===== config.mk =====
export PLATFORM = asap7
export DESIGN_NAME = present_core_iter
export DESIGN_NICKNAME = d
export VERILOG_FILES = /design/src/rtl/present_core_iter.sv
export SDC_FILE = /design/constraint.sdc
export NUM_CORES = 1
export LEC_CHECK = 0
export ABC_CLOCK_PERIOD_IN_PS = 410
export BUFFER_PORTS_ARGS = -buffer_cell BUFx2_ASAP7_75t_R
export CAP_MARGIN = 0
export CORE_ASPECT_RATIO = 0.6
export CORE_MARGIN = 1.5
export CORE_UTILIZATION = 56
export CORNER = TC
export DETAILED_ROUTE_END_ITERATION = 6
export GPL_TIMING_DRIVEN = 0
export PLACE_DENSITY = 0.88
export SLEW_MARGIN = 10
export SYNTH_ARGS = -nofsm -noshare
export SYNTH_HDL_FRONTEND = slang
export SYNTH_SLANG_ARGS = --single-unit

===== constraint.sdc =====
# times in ps, capacitances in fF
create_clock -name clk -period 410 [get_ports clk]
set_input_delay 102.5 -clock clk [delete_from_list [all_inputs] [get_ports clk]]
set_output_delay 102.5 -clock clk [all_outputs]
set_load 10 [all_outputs]

===== src/rtl/present_core_iter.sv =====
// Iterative PRESENT-style cipher engine. One round per clock, on-the-fly key schedule,
// runtime encrypt/decrypt and a one-entry cache of the fully expanded decryption key.
module present_core_iter #(
    parameter int unsigned BLOCK_W = 16,
    parameter int unsigned KEY_W   = 32,
    parameter int unsigned ROUNDS  = 7,
    parameter int unsigned KEY_ROT = 8,
    parameter int unsigned CTR_LSB = 11
) (
    input  logic               clk,
    input  logic               reset,
    input  logic               in_valid,
    output logic               in_ready,
    input  logic               mode,
    input  logic [KEY_W-1:0]   key,
    input  logic [BLOCK_W-1:0] din,
    output logic               out_valid,
    input  logic               out_ready,
    output logic [BLOCK_W-1:0] dout,
    output logic               busy
);

    localparam logic [4:0] LastCtr = 5'(ROUNDS);

    typedef enum logic [1:0] {StIdle, StKeyexp, StRound, StDone} state_e;

    state_e             st_q;
    logic [KEY_W-1:0]   key_q;
    logic [BLOCK_W-1:0] dat_q;
    logic [4:0]         ctr_q;
    logic               mode_q;
    logic               cache_valid_q;
    logic [KEY_W-1:0]   cache_key_q;
    // Whole key register after the last forward step, not just its round key.
    logic [KEY_W-1:0]   cache_final_q;

    function automatic logic [3:0] sbox(input logic [3:0] x);
        logic [63:0] t;
        t = 64'hC56B90AD3EF84712;
        return t[(15 - int'(x)) * 4 +: 4];
    endfunction

    function automatic logic [3:0] sbox_inv(input logic [3:0] x);
        logic [63:0] t;
        t = 64'h5EF8C12DB463079A;
        return t[(15 - int'(x)) * 4 +: 4];
    endfunction

    function automatic logic [BLOCK_W-1:0] s_layer(input logic [BLOCK_W-1:0] x);
        logic [BLOCK_W-1:0] r;
        for (int n = 0; n < int'(BLOCK_W / 4); n++) r[4*n +: 4] = sbox(x[4*n +: 4]);
        return r;
    endfunction

    function automatic logic [BLOCK_W-1:0] s_inv_layer(input logic [BLOCK_W-1:0] x);
        logic [BLOCK_W-1:0] r;
        for (int n = 0; n < int'(BLOCK_W / 4); n++) r[4*n +: 4] = sbox_inv(x[4*n +: 4]);
        return r;
    endfunction

    logic [BLOCK_W-1:0] rk;
    logic [BLOCK_W-1:0] sx;
    logic [BLOCK_W-1:0] p_out;
    logic [BLOCK_W-1:0] pinv_out;
    logic [BLOCK_W-1:0] enc_fin;
    logic [BLOCK_W-1:0] dec_next;
    logic [KEY_W-1:0]   kf_rot;
    logic [KEY_W-1:0]   kf;
    logic [KEY_W-1:0]   ki_x;
    logic [KEY_W-1:0]   ki;
    logic               hit;

    assign rk = key_q[KEY_W-1 -: BLOCK_W];
    assign sx = s_layer(dat_q ^ rk);

    // Bit permutation and its inverse as pure wiring; the top bit maps to itself.
    assign p_out[BLOCK_W-1]    = sx[BLOCK_W-1];
    assign pinv_out[BLOCK_W-1] = dat_q[BLOCK_W-1];
    for (genvar i = 0; i < int'(BLOCK_W - 1); i++) begin : g_perm
        localparam int unsigned Dst = (i * (BLOCK_W / 4)) % (BLOCK_W - 1);
        assign p_out[Dst]  = sx[i];
        assign pinv_out[i] = dat_q[Dst];
    end

    // Forward and inverse key-schedule steps, both keyed by the current counter.
    always_comb begin
        kf_rot = (key_q << KEY_ROT) | (key_q >> (KEY_W - KEY_ROT));
        kf = kf_rot;
        kf[KEY_W-1 -: 4] = sbox(kf_rot[KEY_W-1 -: 4]);
        kf[CTR_LSB +: 5] = kf_rot[CTR_LSB +: 5] ^ ctr_q;
        ki_x = key_q;
        ki_x[CTR_LSB +: 5] = key_q[CTR_LSB +: 5] ^ ctr_q;
        ki_x[KEY_W-1 -: 4] = sbox_inv(key_q[KEY_W-1 -: 4]);
        ki = (ki_x >> KEY_ROT) | (ki_x << (KEY_W - KEY_ROT));
    end

    assign enc_fin  = p_out ^ kf[KEY_W-1 -: BLOCK_W];
    assign dec_next = s_inv_layer(pinv_out) ^ ki[KEY_W-1 -: BLOCK_W];
    assign hit      = cache_valid_q && (key == cache_key_q);

    assign in_ready = (st_q == StIdle) && !reset;
    assign busy     = (st_q != StIdle);

    // Control FSM, round datapath registers, key cache and registered result.
    always_ff @(posedge clk) begin
        if (reset) begin
            st_q          <= StIdle;
            key_q         <= '0;
            dat_q         <= '0;
            ctr_q         <= '0;
            mode_q        <= 1'b0;
            cache_valid_q <= 1'b0;
            cache_key_q   <= '0;
            cache_final_q <= '0;
            out_valid     <= 1'b0;
            dout          <= '0;
        end else begin
            unique case (st_q)
                StIdle: begin
                    if (in_valid) begin
                        mode_q <= mode;
                        if (mode && hit) begin
                            key_q <= cache_final_q;
                            dat_q <= din ^ cache_final_q[KEY_W-1 -: BLOCK_W];
                            ctr_q <= LastCtr;
                            st_q  <= StRound;
                        end else begin
                            // Cache entry is rewritten once the final key is known.
                            key_q         <= key;
                            dat_q         <= din;
                            ctr_q         <= 5'd1;
                            cache_key_q   <= key;
                            cache_valid_q <= 1'b0;
                            st_q          <= mode ? StKeyexp : StRound;
                        end
                    end
                end
                StKeyexp: begin
                    key_q <= kf;
                    if (ctr_q == LastCtr) begin
                        dat_q         <= dat_q ^ kf[KEY_W-1 -: BLOCK_W];
                        cache_final_q <= kf;
                        cache_valid_q <= 1'b1;
                        ctr_q         <= LastCtr;
                        st_q          <= StRound;
                    end else begin
                        ctr_q <= ctr_q + 5'd1;
                    end
                end
                StRound: begin
                    if (!mode_q) begin
                        dat_q <= p_out;
                        key_q <= kf;
                        if (ctr_q == LastCtr) begin
                            dout          <= enc_fin;
                            out_valid     <= 1'b1;
                            cache_final_q <= kf;
                            cache_valid_q <= 1'b1;
                            st_q          <= StDone;
                        end else begin
                            ctr_q <= ctr_q + 5'd1;
                        end
                    end else begin
                        dat_q <= dec_next;
                        key_q <= ki;
                        if (ctr_q == 5'd1) begin
                            dout      <= dec_next;
                            out_valid <= 1'b1;
                            st_q      <= StDone;
                        end else begin
                            ctr_q <= ctr_q - 5'd1;
                        end
                    end
                end
                StDone: begin
                    if (out_ready) begin
                        out_valid <= 1'b0;
                        st_q      <= StIdle;
                    end
                end
                default: st_q <= StIdle;
            endcase
        end
    end

endmodule


===== asap7_excerpts/config.mk =====
# Excerpt of asap7/config.mk
# A value set with ?= is a default, which the design's own settings replace.
export DONT_USE_CELLS          = *x1p*_ASAP7* *xp*_ASAP7*
export DONT_USE_CELLS          += SDF* ICG*
export MIN_ROUTING_LAYER       ?= M2
export MIN_CLK_ROUTING_LAYER   ?= M4
export MAX_ROUTING_LAYER       ?= M7

===== asap7_excerpts/tech.lef =====
# Excerpt of asap7/lef/asap7_tech_1x_201209.lef
LAYER M2
  TYPE ROUTING ;
  DIRECTION HORIZONTAL ;
  WIDTH 0.018 ;
  PITCH 0.045 0.036 ;
END M2
LAYER M3
  TYPE ROUTING ;
  DIRECTION VERTICAL ;
  PITCH 0.036 ;
  WIDTH 0.018 ;
END M3
LAYER M4
  TYPE ROUTING ;
  DIRECTION HORIZONTAL ;
  PITCH 0.048 ;
  WIDTH 0.024 ;
END M4
LAYER M5
  TYPE ROUTING ;
  DIRECTION VERTICAL ;
  PITCH 0.048 ;
  WIDTH 0.024 ;
END M5
LAYER M6
  TYPE ROUTING ;
  DIRECTION HORIZONTAL ;
  PITCH 0.064 ;
  WIDTH 0.032 ;
END M6
LAYER M7
  TYPE ROUTING ;
  DIRECTION VERTICAL ;
  PITCH 0.064 ;
  WIDTH 0.032 ;
  TYPE ROUTING ;
  DIRECTION VERTICAL ;
END M7
# Excerpt of asap7/lef/asap7sc7p5t_28_R_1x_220121a.lef
SITE asap7sc7p5t
  CLASS CORE ;
  SIZE 0.054 BY 0.270 ;
END asap7sc7p5t

===== asap7_excerpts/setRC.tcl =====
# Excerpt of asap7/setRC.tcl
# Resistance in kohm and capacitance in fF, per um of wire. Final timing uses extracted values instead.
set_layer_rc -layer M2 -resistance 4.62311E-02 -capacitance 1.84542E-01
set_layer_rc -layer M3 -resistance 3.63251E-02 -capacitance 1.53955E-01
set_layer_rc -layer M4 -resistance 2.03083E-02 -capacitance 1.89434E-01
set_layer_rc -layer M5 -resistance 1.93005E-02 -capacitance 1.71593E-01
set_layer_rc -layer M6 -resistance 1.18619E-02 -capacitance 1.76146E-01
set_layer_rc -layer M7 -resistance 1.25311E-02 -capacitance 1.47030E-01
set_wire_rc -signal -resistance 3.23151E-02 -capacitance 1.73323E-01
set_wire_rc -clock -resistance 5.13971E-02 -capacitance 1.44549E-01

===== asap7_excerpts/cells.lib =====
/* An excerpt, not the whole library; the values are those that the flow read. It holds, for a
   selection of cell families, the type with the most instances after synthesis of run 1. It also
   covers part of the worst setup path after layout of run 1. Some of that path's arcs have their
   delay table, in full. Of an arc's conditions, only those that set its delay on the path are kept.
   Units and nominal conditions, the same in each file, are given once. Everything else is left out.
   */
/* asap7/lib/NLDM/asap7sc7p5t_INVBUF_RVT_TT_nldm_220122.lib.gz */
library (asap7sc7p5t_INVBUF_RVT_TT_nldm_211120) {
  delay_model : table_lookup;
  capacitive_load_unit (1,ff);
  leakage_power_unit : "1pW";
  time_unit : "1ps";
  voltage_unit : "1V";
  input_threshold_pct_fall : 50;
  input_threshold_pct_rise : 50;
  nom_temperature : 25;
  nom_voltage : 0.7;
  output_threshold_pct_fall : 50;
  output_threshold_pct_rise : 50;
  slew_lower_threshold_pct_fall : 10;
  slew_lower_threshold_pct_rise : 10;
  slew_upper_threshold_pct_fall : 90;
  slew_upper_threshold_pct_rise : 90;
  operating_conditions (PVT_0P7V_25C) {
    process : 1;
    temperature : 25;
    voltage : 0.7;
  }
  lu_table_template (delay_template_7x7_x1) {
    variable_1 : input_net_transition;
    variable_2 : total_output_net_capacitance;
  }
  cell (BUFx2_ASAP7_75t_R) {
    area : 0.0729;
    leakage_power () {
      value : 136.426;
    }
    pin (Y) {
      direction : output;
      function : "A";
    }
    pin (A) {
      direction : input;
      capacitance : 0.534279;
      rise_capacitance : 0.534279;
      fall_capacitance : 0.53423;
    }
  }
  cell (INVx1_ASAP7_75t_R) {
    area : 0.04374;
    leakage_power () {
      value : 51.1588;
    }
    pin (Y) {
      direction : output;
      function : "!A";
      timing () {
        related_pin : "A";
        timing_sense : negative_unate;
        timing_type : combinational;
        cell_fall (delay_template_7x7_x1) {
          index_1 ("5, 10, 20, 40, 80, 160, 320");
          index_2 ("0.72, 1.44, 2.88, 5.76, 11.52, 23.04, 46.08");
          values ( \
            "6.00518, 8.39622, 13.0781, 22.4237, 41.1426, 78.379, 153.031", \
            "7.71302, 10.1596, 14.8368, 24.1492, 42.761, 80.0613, 154.617", \
            "10.1061, 13.3743, 18.4017, 27.697, 46.399, 83.5346, 158.105", \
            "13.269, 17.8226, 24.5832, 35.049, 53.655, 90.7296, 165.181", \
            "17.3575, 23.7179, 33.1966, 47.1425, 68.0362, 105.158, 179.514", \
            "22.5185, 31.2389, 44.3655, 63.7283, 92.1292, 134.491, 208.906", \
            "28.6074, 40.4989, 58.5851, 85.3283, 124.678, 182.428, 267.697" \
          );
        }
      }
    }
    pin (A) {
      direction : input;
      capacitance : 0.619928;
      rise_capacitance : 0.619928;
      fall_capacitance : 0.619647;
    }
  }
}
/* asap7/lib/NLDM/asap7sc7p5t_OA_RVT_TT_nldm_211120.lib.gz */
library (asap7sc7p5t_OA_RVT_TT_nldm_211120) {
  lu_table_template (delay_template_7x7_x1) {
    variable_1 : input_net_transition;
    variable_2 : total_output_net_capacitance;
  }
  cell (OA211x2_ASAP7_75t_R) {
    area : 0.11664;
    leakage_power () {
      value : 158.446;
    }
    pin (Y) {
      direction : output;
      function : "(A1 * B * C) + (A2 * B * C)";
      timing () {
        related_pin : "B";
        timing_sense : positive_unate;
        timing_type : combinational;
        when : "(A1 * A2 * C)";
        cell_fall (delay_template_7x7_x1) {
          index_1 ("5, 10, 20, 40, 80, 160, 320");
          index_2 ("1.44, 2.88, 5.76, 11.52, 23.04, 46.08, 92.16");
          values ( \
            "35.09, 39.0991, 45.5272, 56.2338, 75.6081, 113.393, 188.486", \
            "36.8354, 40.8781, 47.2683, 57.9714, 77.4708, 115.231, 190.341", \
            "40.1358, 44.159, 50.5925, 61.3056, 80.8182, 118.601, 193.693", \
            "47.7278, 51.6978, 58.1822, 68.9126, 88.4301, 126.244, 201.343", \
            "61.6576, 65.7377, 72.195, 82.9658, 102.491, 140.269, 215.308", \
            "82.877, 87.5061, 94.5731, 105.796, 125.486, 163.275, 238.28", \
            "113.474, 118.779, 126.622, 138.773, 158.961, 196.839, 271.905" \
          );
        }
      }
    }
    pin (A1) {
      direction : input;
      capacitance : 0.488092;
      rise_capacitance : 0.483123;
      fall_capacitance : 0.488092;
    }
    pin (A2) {
      direction : input;
      capacitance : 0.516908;
      rise_capacitance : 0.516651;
      fall_capacitance : 0.516908;
    }
    pin (B) {
      direction : input;
      capacitance : 0.393812;
      rise_capacitance : 0.393812;
      fall_capacitance : 0.387549;
    }
    pin (C) {
      direction : input;
      capacitance : 0.404454;
      rise_capacitance : 0.404454;
      fall_capacitance : 0.395856;
    }
  }
}
/* asap7/lib/NLDM/asap7sc7p5t_SEQ_RVT_TT_nldm_220123.lib */
library (asap7sc7p5t_SEQ_RVT_TT_nldm_220123) {
  lu_table_template (delay_template_7x7) {
    variable_1 : input_net_transition;
    variable_2 : total_output_net_capacitance;
  }
  cell (DFFHQNx1_ASAP7_75t_R) {
    area : 0.2916;
    leakage_power () {
      value : 229.737;
    }
    pin (QN) {
      direction : output;
      function : "IQN";
      timing () {
        related_pin : "CLK";
        timing_sense : non_unate;
        timing_type : rising_edge;
        cell_rise (delay_template_7x7) {
          index_1 ("5, 10, 20, 40, 80, 160, 320");
          index_2 ("0.72, 1.44, 2.88, 5.76, 11.52, 23.04, 46.08");
          values ( \
            "46.8856, 51.7585, 59.6949, 73.0025, 96.6372, 142.289, 233.065", \
            "48.6113, 53.4897, 61.4278, 74.7336, 98.3684, 144.016, 234.801", \
            "51.8696, 56.7494, 64.6866, 77.9935, 101.628, 147.28, 238.056", \
            "57.2704, 62.1524, 70.0953, 83.3979, 107.046, 152.682, 243.462", \
            "64.7174, 69.5804, 77.5282, 90.8352, 114.478, 160.117, 250.894", \
            "74.8327, 79.7006, 87.6505, 100.964, 124.6, 170.263, 261.046", \
            "88.0252, 92.9301, 100.866, 114.184, 137.832, 183.475, 274.383" \
          );
        }
      }
    }
    pin (CLK) {
      direction : input;
      capacitance : 0.474736;
      rise_capacitance : 0.474467;
      fall_capacitance : 0.474736;
    }
    pin (D) {
      direction : input;
      capacitance : 0.558822;
      rise_capacitance : 0.558822;
      fall_capacitance : 0.555706;
    }
    ff (IQN,IQNN) {
      clocked_on : "CLK";
      next_state : "!D";
    }
  }
}
/* asap7/lib/NLDM/asap7sc7p5t_SIMPLE_RVT_TT_nldm_211120.lib.gz */
library (asap7sc7p5t_SIMPLE_RVT_TT_nldm_211120) {
  cell (NAND2x1_ASAP7_75t_R) {
    area : 0.08748;
    leakage_power () {
      value : 91.2355;
    }
    pin (Y) {
      direction : output;
      function : "(!A) + (!B)";
    }
    pin (A) {
      direction : input;
      capacitance : 0.990183;
      rise_capacitance : 0.990183;
      fall_capacitance : 0.953971;
    }
    pin (B) {
      direction : input;
      capacitance : 0.990331;
      rise_capacitance : 0.988843;
      fall_capacitance : 0.990331;
    }
  }
}

# Cells and area after synthesis of run 1, for the excerpt's cell types

Instances and area:

| cell type                     | count | area (sq um) |
|---|---|---|
| NAND2x1                       | 142   | 12.422 |
| DFFHQNx1                      | 138   | 40.241 |
| OA211x2                       | 128   | 14.930 |
| BUFx2                         | 99    | 7.217 |
| INVx1                         | 99    | 4.330 |
| types not in the excerpt (30) | 644   | 76.195 |
| total                         | 1250  | 155.335 |

# Worst setup path after layout of run 1, arc by arc

With extracted wires. A load is pins plus wire; the timer also models wire resistance, so a delay can differ from the table's value at that load.

Kind: reg-to-reg
Clock arrival at the launching flip-flop: 81.1 ps

Arcs:

| cell type | timing arc | edges      | input wire delay (ps) | input transition (ps) | fanout | load capacitance (fF) | arc delay (ps) | arrival at the output (ps) |
|---|---|---|---|---|---|---|---|---|
| DFFHQNx1  | CLK->QN    | rise->rise | 0.0                   | 12.1                  | 1      | 0.55                  | 48.1           | 129.2 |
| BUFx2     | A->Y       | rise->rise | 0.0                   | 15.8                  | 6      | 5.66                  | 29.6           | 158.8 |
| INVx1     | A->Y       | rise->fall | 1.1                   | 29.9                  | 9      | 10.73                 | 45.8           | 205.7 |
| OR3x2     | A->Y       | fall->fall | 1.1                   | 81.7                  | 6      | 8.16                  | 67.7           | 274.5 |
| NAND2x1   | B->Y       | fall->rise | 0.3                   | 41.2                  | 3      | 2.74                  | 29.3           | 304.1 |
| BUFx2     | A->Y       | rise->rise | 0.5                   | 34.5                  | 10     | 8.85                  | 40.7           | 345.3 |
| AND2x2    | B->Y       | rise->rise | 1.4                   | 45.5                  | 4      | 3.79                  | 35.6           | 382.3 |
| BUFx2     | A->Y       | rise->rise | 0.2                   | 23.1                  | 10     | 10.87                 | 41.4           | 423.9 |
| NAND2x1   | B->Y       | rise->fall | 3.1                   | 55.1                  | 1      | 0.60                  | 13.3           | 440.4 |
| OA211x2   | B->Y       | fall->fall | 0.1                   | 15.8                  | 1      | 0.76                  | 36.9           | 477.3 |

Arrival time: 477.3 ps
Required time: 480.7 ps
Slack: 3.3 ps

==> results of run 1 <==
layer usage:
metal  share of wire  vias up  track usage  wire length (µm)
M4              0.25      174       0.0924              1160
M5             0.031       17       0.0311               147
M7                 0        -            0                 0
M6            0.0032        0      0.00242                15
M3              0.41     1596        0.245              1930
M1                 -     4588            -                 -
M2              0.31     6935        0.335              1440
kinds of logic after synthesis:
| group | count (synthesis) | share of synthesized area |
|---|---|---|
| buffers and inverters | 211 | 0.0832 |
| AO/OA/AOI/OAI | 443 | 0.337 |
| adder cells (fa/ha/maj) | 1 | 0.000845 |
| AND/OR/NAND/NOR | 332 | 0.191 |
| XOR/XNOR | 125 | 0.129 |
| flip-flops | 138 | 0.259 |
where the power goes:
| part | switching (µW) | internal [µW] | leakage (µW) |
|---|---|---|---|
| clock | 196 | 343 | 0.0109 |
| combinational | 622 | 614 | 0.103 |
| sequential | 47.0 | 485 | 0.0309 |
through the flow:
| step | hold slack [ps] | setup TNS, ps | instance area (µm²) |
|---|---|---|---|
| 6_report | 55.9 | 0 | 171 |
| 5_1_grt | 53.8 | 0 | 171 |
| 4_1_cts | 53.1 | 0 | 171 |
| 3_5_place_dp | 58.5 | -3188 | 163 |
| 3_3_place_gp | 58.6 | -3105 | 163 |
| 2_1_floorplan | 56.4 | 0 | 155 |
registers in the layout, summed over array words and instances (netlist names):
signal and flops:
cache_final_q 32, cache_key_q 32, cache_valid_q 1, ctr_q 5, dat_q 16, dout 16, key_q 32, mode_q 1
out_valid 1, st_q 2
final cells by class:
type / instances / share of cell area
sequential: 138 / 0.236
clock inverter: 8 / 0.00504
tap: 94 / 0.0161
multi-input combinational: 901 / 0.599
buffer: 112 / 0.0503
timing repair buffer: 71 / 0.0303
clock buffer: 22 / 0.0379
inverter: 99 / 0.0254
final timing paths:
path | startpoint | endpoint | cells past startpoint | slack [ps]
max | mode_q | cache_final_q[0] | 9 | 3
min | key[10] | cache_key_q[10] | 2 | 56
min reg2reg | dout[3] | dout[3] | 1 | 58
max reg2reg | mode_q | cache_final_q[0] | 9 | 3
layout by cell type, fill, tap and decap left out, drive strengths merged, types with 9 or more instances in the layout:
cell type,netlist,routed
XNOR2,86,86
DFFHQN,138,138
AO221,32,32
AO22,13,13
OR2,18,18
OR3,54,54
INV,99,106
OA21,75,75
AND2,33,33
AO32,10,10
NOR2,40,40
OAI21,28,28
OR4,9,9
AOI211,9,9
AOI21,22,22
BUF,112,205
AOI221,21,21
AO21,85,85
AND3,24,24
XOR2,39,39
OA211,128,128
NAND2,143,143
==> flow_summary.toml, run 1 <==
[pwr]
p_total_uw = 2310
power.ir.vdd_worst_uv = 8800
p_leak_uw = 0.145
power_density_nw_per_um2 = 13500

[layout]
final_util = 0.627
diodes = 0
layout.area.seq_um2 = 40.2
share_of_post_route_cells_with_drive_strength_above_1 = 0.449
final_nets = 1393
area_growth_pct = 9.83
stdcell_count = 1445
fillCellCount = 1304
area_of_combinational_cells_with_multiple_inputs_um2 = 102

[status]
outcome = "completed"

[clock_network]
cts.sinks = 138
cts_buffers = 17
cts_repair_resize_count = 0
cts_post_setup_buffers_inserted = 0
clock_tree.htree_level_count = 4
ctsLongestPathBuffers = 2
cts_hold_buf = 0
ctsRootBufferMaster = "BUFx8_ASAP7_75t_R"
worstSkewPairLatency_ps = 82
worst_setup_hold_path_clk_slew_ps = 14
tritoncts = "built"

[setup_path]
timing.critical_path.slowest_stage_cell = "OR3x2_ASAP7_75t_R"
family_with_the_most_delay_on_the_worst_path = "buffers and inverters"
worst_path_largest_cell_delay_ps = 68
critPathKind = "flop to flop"
crit_buf_inv = 4
worst_path_most_repeated_cell = "BUFx2_ASAP7_75t_R"
arrival_ps = 477
path_max_fanout = 10
critical_path.endpoint_type = "flop"
cp-start-kind = "flop"
timing.critical_path.cells = "BUFx2 -> INVx1 -> OR3x2 -> NAND2x1 -> BUFx2 -> AND2x2 -> BUFx2 -> NAND2x1 -> OA211x2"
worst_ep_required_time_ps = 481

[logic_synthesis]
synth.cell_area_um2 = 155
synth_flop_cell = "DFFHQNx1_ASAP7_75t_R"
synthTopCellsByCount = "NAND2x1_ASAP7_75t_R, DFFHQNx1_ASAP7_75t_R, OA211x2_ASAP7_75t_R"
synthDistinctLibCells = 35
synth.ff_latch_count = 138
leading_cell_types_by_total_area_after_synthesis = "DFFHQNx1_ASAP7_75t_R, OA211x2_ASAP7_75t_R, XNOR2x2_ASAP7_75t_R"
most_frequent_cell_after_synthesis = "NAND2x1_ASAP7_75t_R"
synth_area_leader_cell = "DFFHQNx1_ASAP7_75t_R"
synthCells = 1250
synthesis.yosys.warnings = 1
syn_area_per_cell_um2 = 0.124
synthesis.nets = 1303
async_reset_ff_frac = 0
netlist.area_leader.share = 0.259
share_of_the_yosys_chip_area_belonging_to_registers = 0.259

[floorplan]
floorplan.io_pins = 72
row_count = 47
design.die.area_um2 = 390
starting_utilization_of_the_core_area = 0.571
placeableCoreArea_um2 = 272
floorplan.die.width_um = 24.5
die_height_um = 15.9

[timing]
final.setup_skew_ps = 8.73
slew_headroom = 0.667
rsz0062_at_grt = "no"
fmaxAchievable_mhz = 2460
drv_slew = 0
number_of_endpoints_with_negative_hold_slack_in_the_final_report = 0
min_period_over_period = 0.992
final_critical_path_setup_slack_ps = 3.30
setup_viol = 0
period_minus_slack_ps = 407
max_slew.worst_pin.slew_ps = 107

[flow_run]
cap_viol_max_count = 0

[global_routing]
tot_gr_track_use = 0.143
grt_pass1_wl_um = 6700
gr-total-overflow = 0
grt_pass1_vias = 11563
maximum_number_of_pins_on_one_net_before_global_route_repair = 17

[drt]
final_antenna_net_count = 0
drt_pre_antenna_iters = 4
post-route-drc-count = 0
wl_um = 4690
drt_iter0_drc = 289
wire_length_per_cell_um = 3.25
detailroute.via_count = 13310
viasPerCell = 9.21

[placement]
detailedPlacementHpwl_um = 3640
dpl.cell_count = 1415
detailedPlace.worstSlack_ps = -49.0
place_congestion = 0.662
port_buffers = 71

[min_path]
timing.hold.worst.class = "input pin to flop"
No activity file was read; power rests on OpenSTA's default activity.
==> run 2, diff against run 1 <==
ABC_AREA = 1   (was not set)
==> flow_summary.toml, run 2 <==
[layout]
final_cell_mix = "AO21x1_ASAP7_75t_R, BUFx2_ASAP7_75t_R, DFFHQNx1_ASAP7_75t_R"
stdcell_count = 1561
area_of_combinational_cells_with_multiple_inputs_um2 = 108
fillCellCount = 1404
final_util = 0.622
diodes = 0
biggestRegsByFlops = "cache_final_q (32), cache_key_q (32), key_q (32)"
area_growth_pct = 9.29
layout.area.seq_um2 = 40.2
final_nets = 1506
stdcell_area_um2 = 177
share_of_post_route_cells_with_drive_strength_above_1 = 0.349
mostFrequentLayoutCell = "AO21x1_ASAP7_75t_R"

[logic_synthesis]
leading_cell_types_by_total_area_after_synthesis = "DFFHQNx1_ASAP7_75t_R, AO21x1_ASAP7_75t_R, AOI21x1_ASAP7_75t_R"
most_frequent_cell_after_synthesis = "AO21x1_ASAP7_75t_R"
synthesis.yosys.warnings = 1
synth_area_leader_cell = "DFFHQNx1_ASAP7_75t_R"
synthCells = 1364
synthDistinctLibCells = 36
synthesis.nets = 1417
synth_flop_cell = "DFFHQNx1_ASAP7_75t_R"
synth.cell_area_um2 = 162
netlist.area_leader.share = 0.249
share_of_the_yosys_chip_area_belonging_to_registers = 0.249
async_reset_ff_frac = 0
synth.ff_latch_count = 138
syn_area_per_cell_um2 = 0.119
synthTopCellsByCount = "AO21x1_ASAP7_75t_R, DFFHQNx1_ASAP7_75t_R, INVx1_ASAP7_75t_R, NAND2x1_ASAP7_75t_R, AOI21x1_ASAP7_75t_R"

[pwr]
power_density_nw_per_um2 = 21400
p_leak_uw = 0.149
power.ir.vdd_worst_uv = 15000
p_total_uw = 3780

[setup_path]
timing.critical_path.slowest_stage_cell = "BUFx2_ASAP7_75t_R"
worst_ep_required_time_ps = 308
worst_path_largest_cell_delay_ps = 52
ff2ff_path_depth = 8
path_depth = 5
path_max_fanout = 10
family_with_the_most_delay_on_the_worst_path = "buffers and inverters"
arrival_ps = 300
crit_buf_inv = 4
critical_path.endpoint_type = "output pin"
timing.critical_path.cells = "BUFx2 -> INVx1 -> BUFx2 -> AND3x1 -> BUFx2"
critPathKind = "input pin to output pin"
worst_path_most_repeated_cell = "BUFx2_ASAP7_75t_R"
cp-start-kind = "input pin"

[timing]
min_period_over_period = 0.981
final.setup_skew_ps = 9.30
period_minus_slack_ps = 402
fmaxAchievable_mhz = 2490
drv_slew = 0
final.hold.worst_slack_ps = 50.1
slew_headroom = 0.722
max_slew.worst_pin.slew_ps = 89.0
setup_viol = 0
rsz0062_at_grt = "no"
number_of_endpoints_with_negative_hold_slack_in_the_final_report = 0

[clock_network]
ctsRootBufferMaster = "BUFx8_ASAP7_75t_R"
cts_repair_resize_count = 0
cts_post_setup_buffers_inserted = 0
worstSkewPairLatency_ps = 83
tritoncts = "built"
cts_buffers = 17
clock_tree.htree_level_count = 4
cts_hold_buf = 0
worst_setup_hold_path_clk_slew_ps = 12
cts.sinks = 138
ctsLongestPathBuffers = 2

[drt]
wl_m2_um = 1460
drt_iter0_drc = 308
wire_length_per_cell_um = 2.88
viasPerCell = 8.41
m3RoutedLength_um = 1890
post-route-drc-count = 0
m4_wirelength_um = 1030
wl_um = 4500
final_antenna_net_count = 0
detailroute.via_count = 13124
drt_pre_antenna_iters = 4

[placement]
place_congestion = 0.661
port_buffers = 70
detailedPlacementHpwl_um = 3580
place_area_um2 = 170
dpl.cell_count = 1530

[min_path]
timing.hold.worst.class = "input pin to flop"
worstHoldPathCells = 3

[floorplan]
floorplan.die.width_um = 24.9
placeableCoreArea_um2 = 284
floorplan.io_pins = 72
design.die.area_um2 = 403
starting_utilization_of_the_core_area = 0.569
row_count = 48
die_height_um = 16.2

[global_routing]
grt_pass1_vias = 11700
tot_gr_track_use = 0.133
grt_pass1_wl_um = 6590
maximum_number_of_pins_on_one_net_before_global_route_repair = 17
gr-total-overflow = 0

[status]
outcome = "completed"

[flow_run]
cap_viol_max_count = 0
## run 2: worst reg2reg max path, stage by stage, from the launching register on
cell	delay (ps)
DFFHQNx1_ASAP7_75t_R	74
INVx1_ASAP7_75t_R	38
NOR2x2_ASAP7_75t_R	28
NAND2x2_ASAP7_75t_R	38
AND2x4_ASAP7_75t_R	39
NOR2x2_ASAP7_75t_R	29
INVx3_ASAP7_75t_R	33
BUFx2_ASAP7_75t_R	49
OA21x2_ASAP7_75t_R	39
## run 2: final cells by class
| type | instances | area share |
|---|---|---|
| buffer | 91 | 0.0429 |
| inverter | 139 | 0.0349 |
| clock buffer | 23 | 0.0365 |
| sequential | 138 | 0.228 |
| tap | 96 | 0.0158 |
| clock inverter | 8 | 0.00379 |
| timing repair buffer | 70 | 0.0289 |
| multi-input combinational | 996 | 0.610 |
## run 2: cell families (layout without fill, tap and decap cells)
kind of cell              Yosys count  count (layout)  share of synthesized area
buffers and inverters             230             331                     0.0850
AOI/OAI and AO/OA                 533             533                      0.348
DFF                               138             138                      0.249
xor gates and xnor gates          123             123                      0.122
and+or+nand+nor                   340             340                      0.196
## run 2: layer usage
layer,global-route usage,vias to the layer above
M1,-,4734
M2,0.313,6861
M3,0.233,1374
M4,0.0834,141
M5,0.0245,12
M6,0.000927,2
M7,0,-
## run 2: final timing paths
check	start	end	slack, ps
max	reset	in_ready	8
min	key[13]	cache_key_q[13]	50
max reg2reg	st_q[0]	cache_final_q[27]	26
min reg2reg	cache_final_q[3]	cache_final_q[3]	52
## run 2: through the flow
| stage | setup TNS, ps | worst slack, ps |
|---|---|---|
| after floorplan | 0 | 57.5 |
| after global placement | 0 | 1.22 |
| after detailed placement | -0.0704 | -0.0704 |
| after CTS | 0 | 16.9 |
| after global routing | 0 | 7.73 |
| final | 0 | 7.96 |
## run 2: report_power, final
part	switching [µW]	internal, µW
clock	199	340
sequential	113	587
combinational	1390	1150
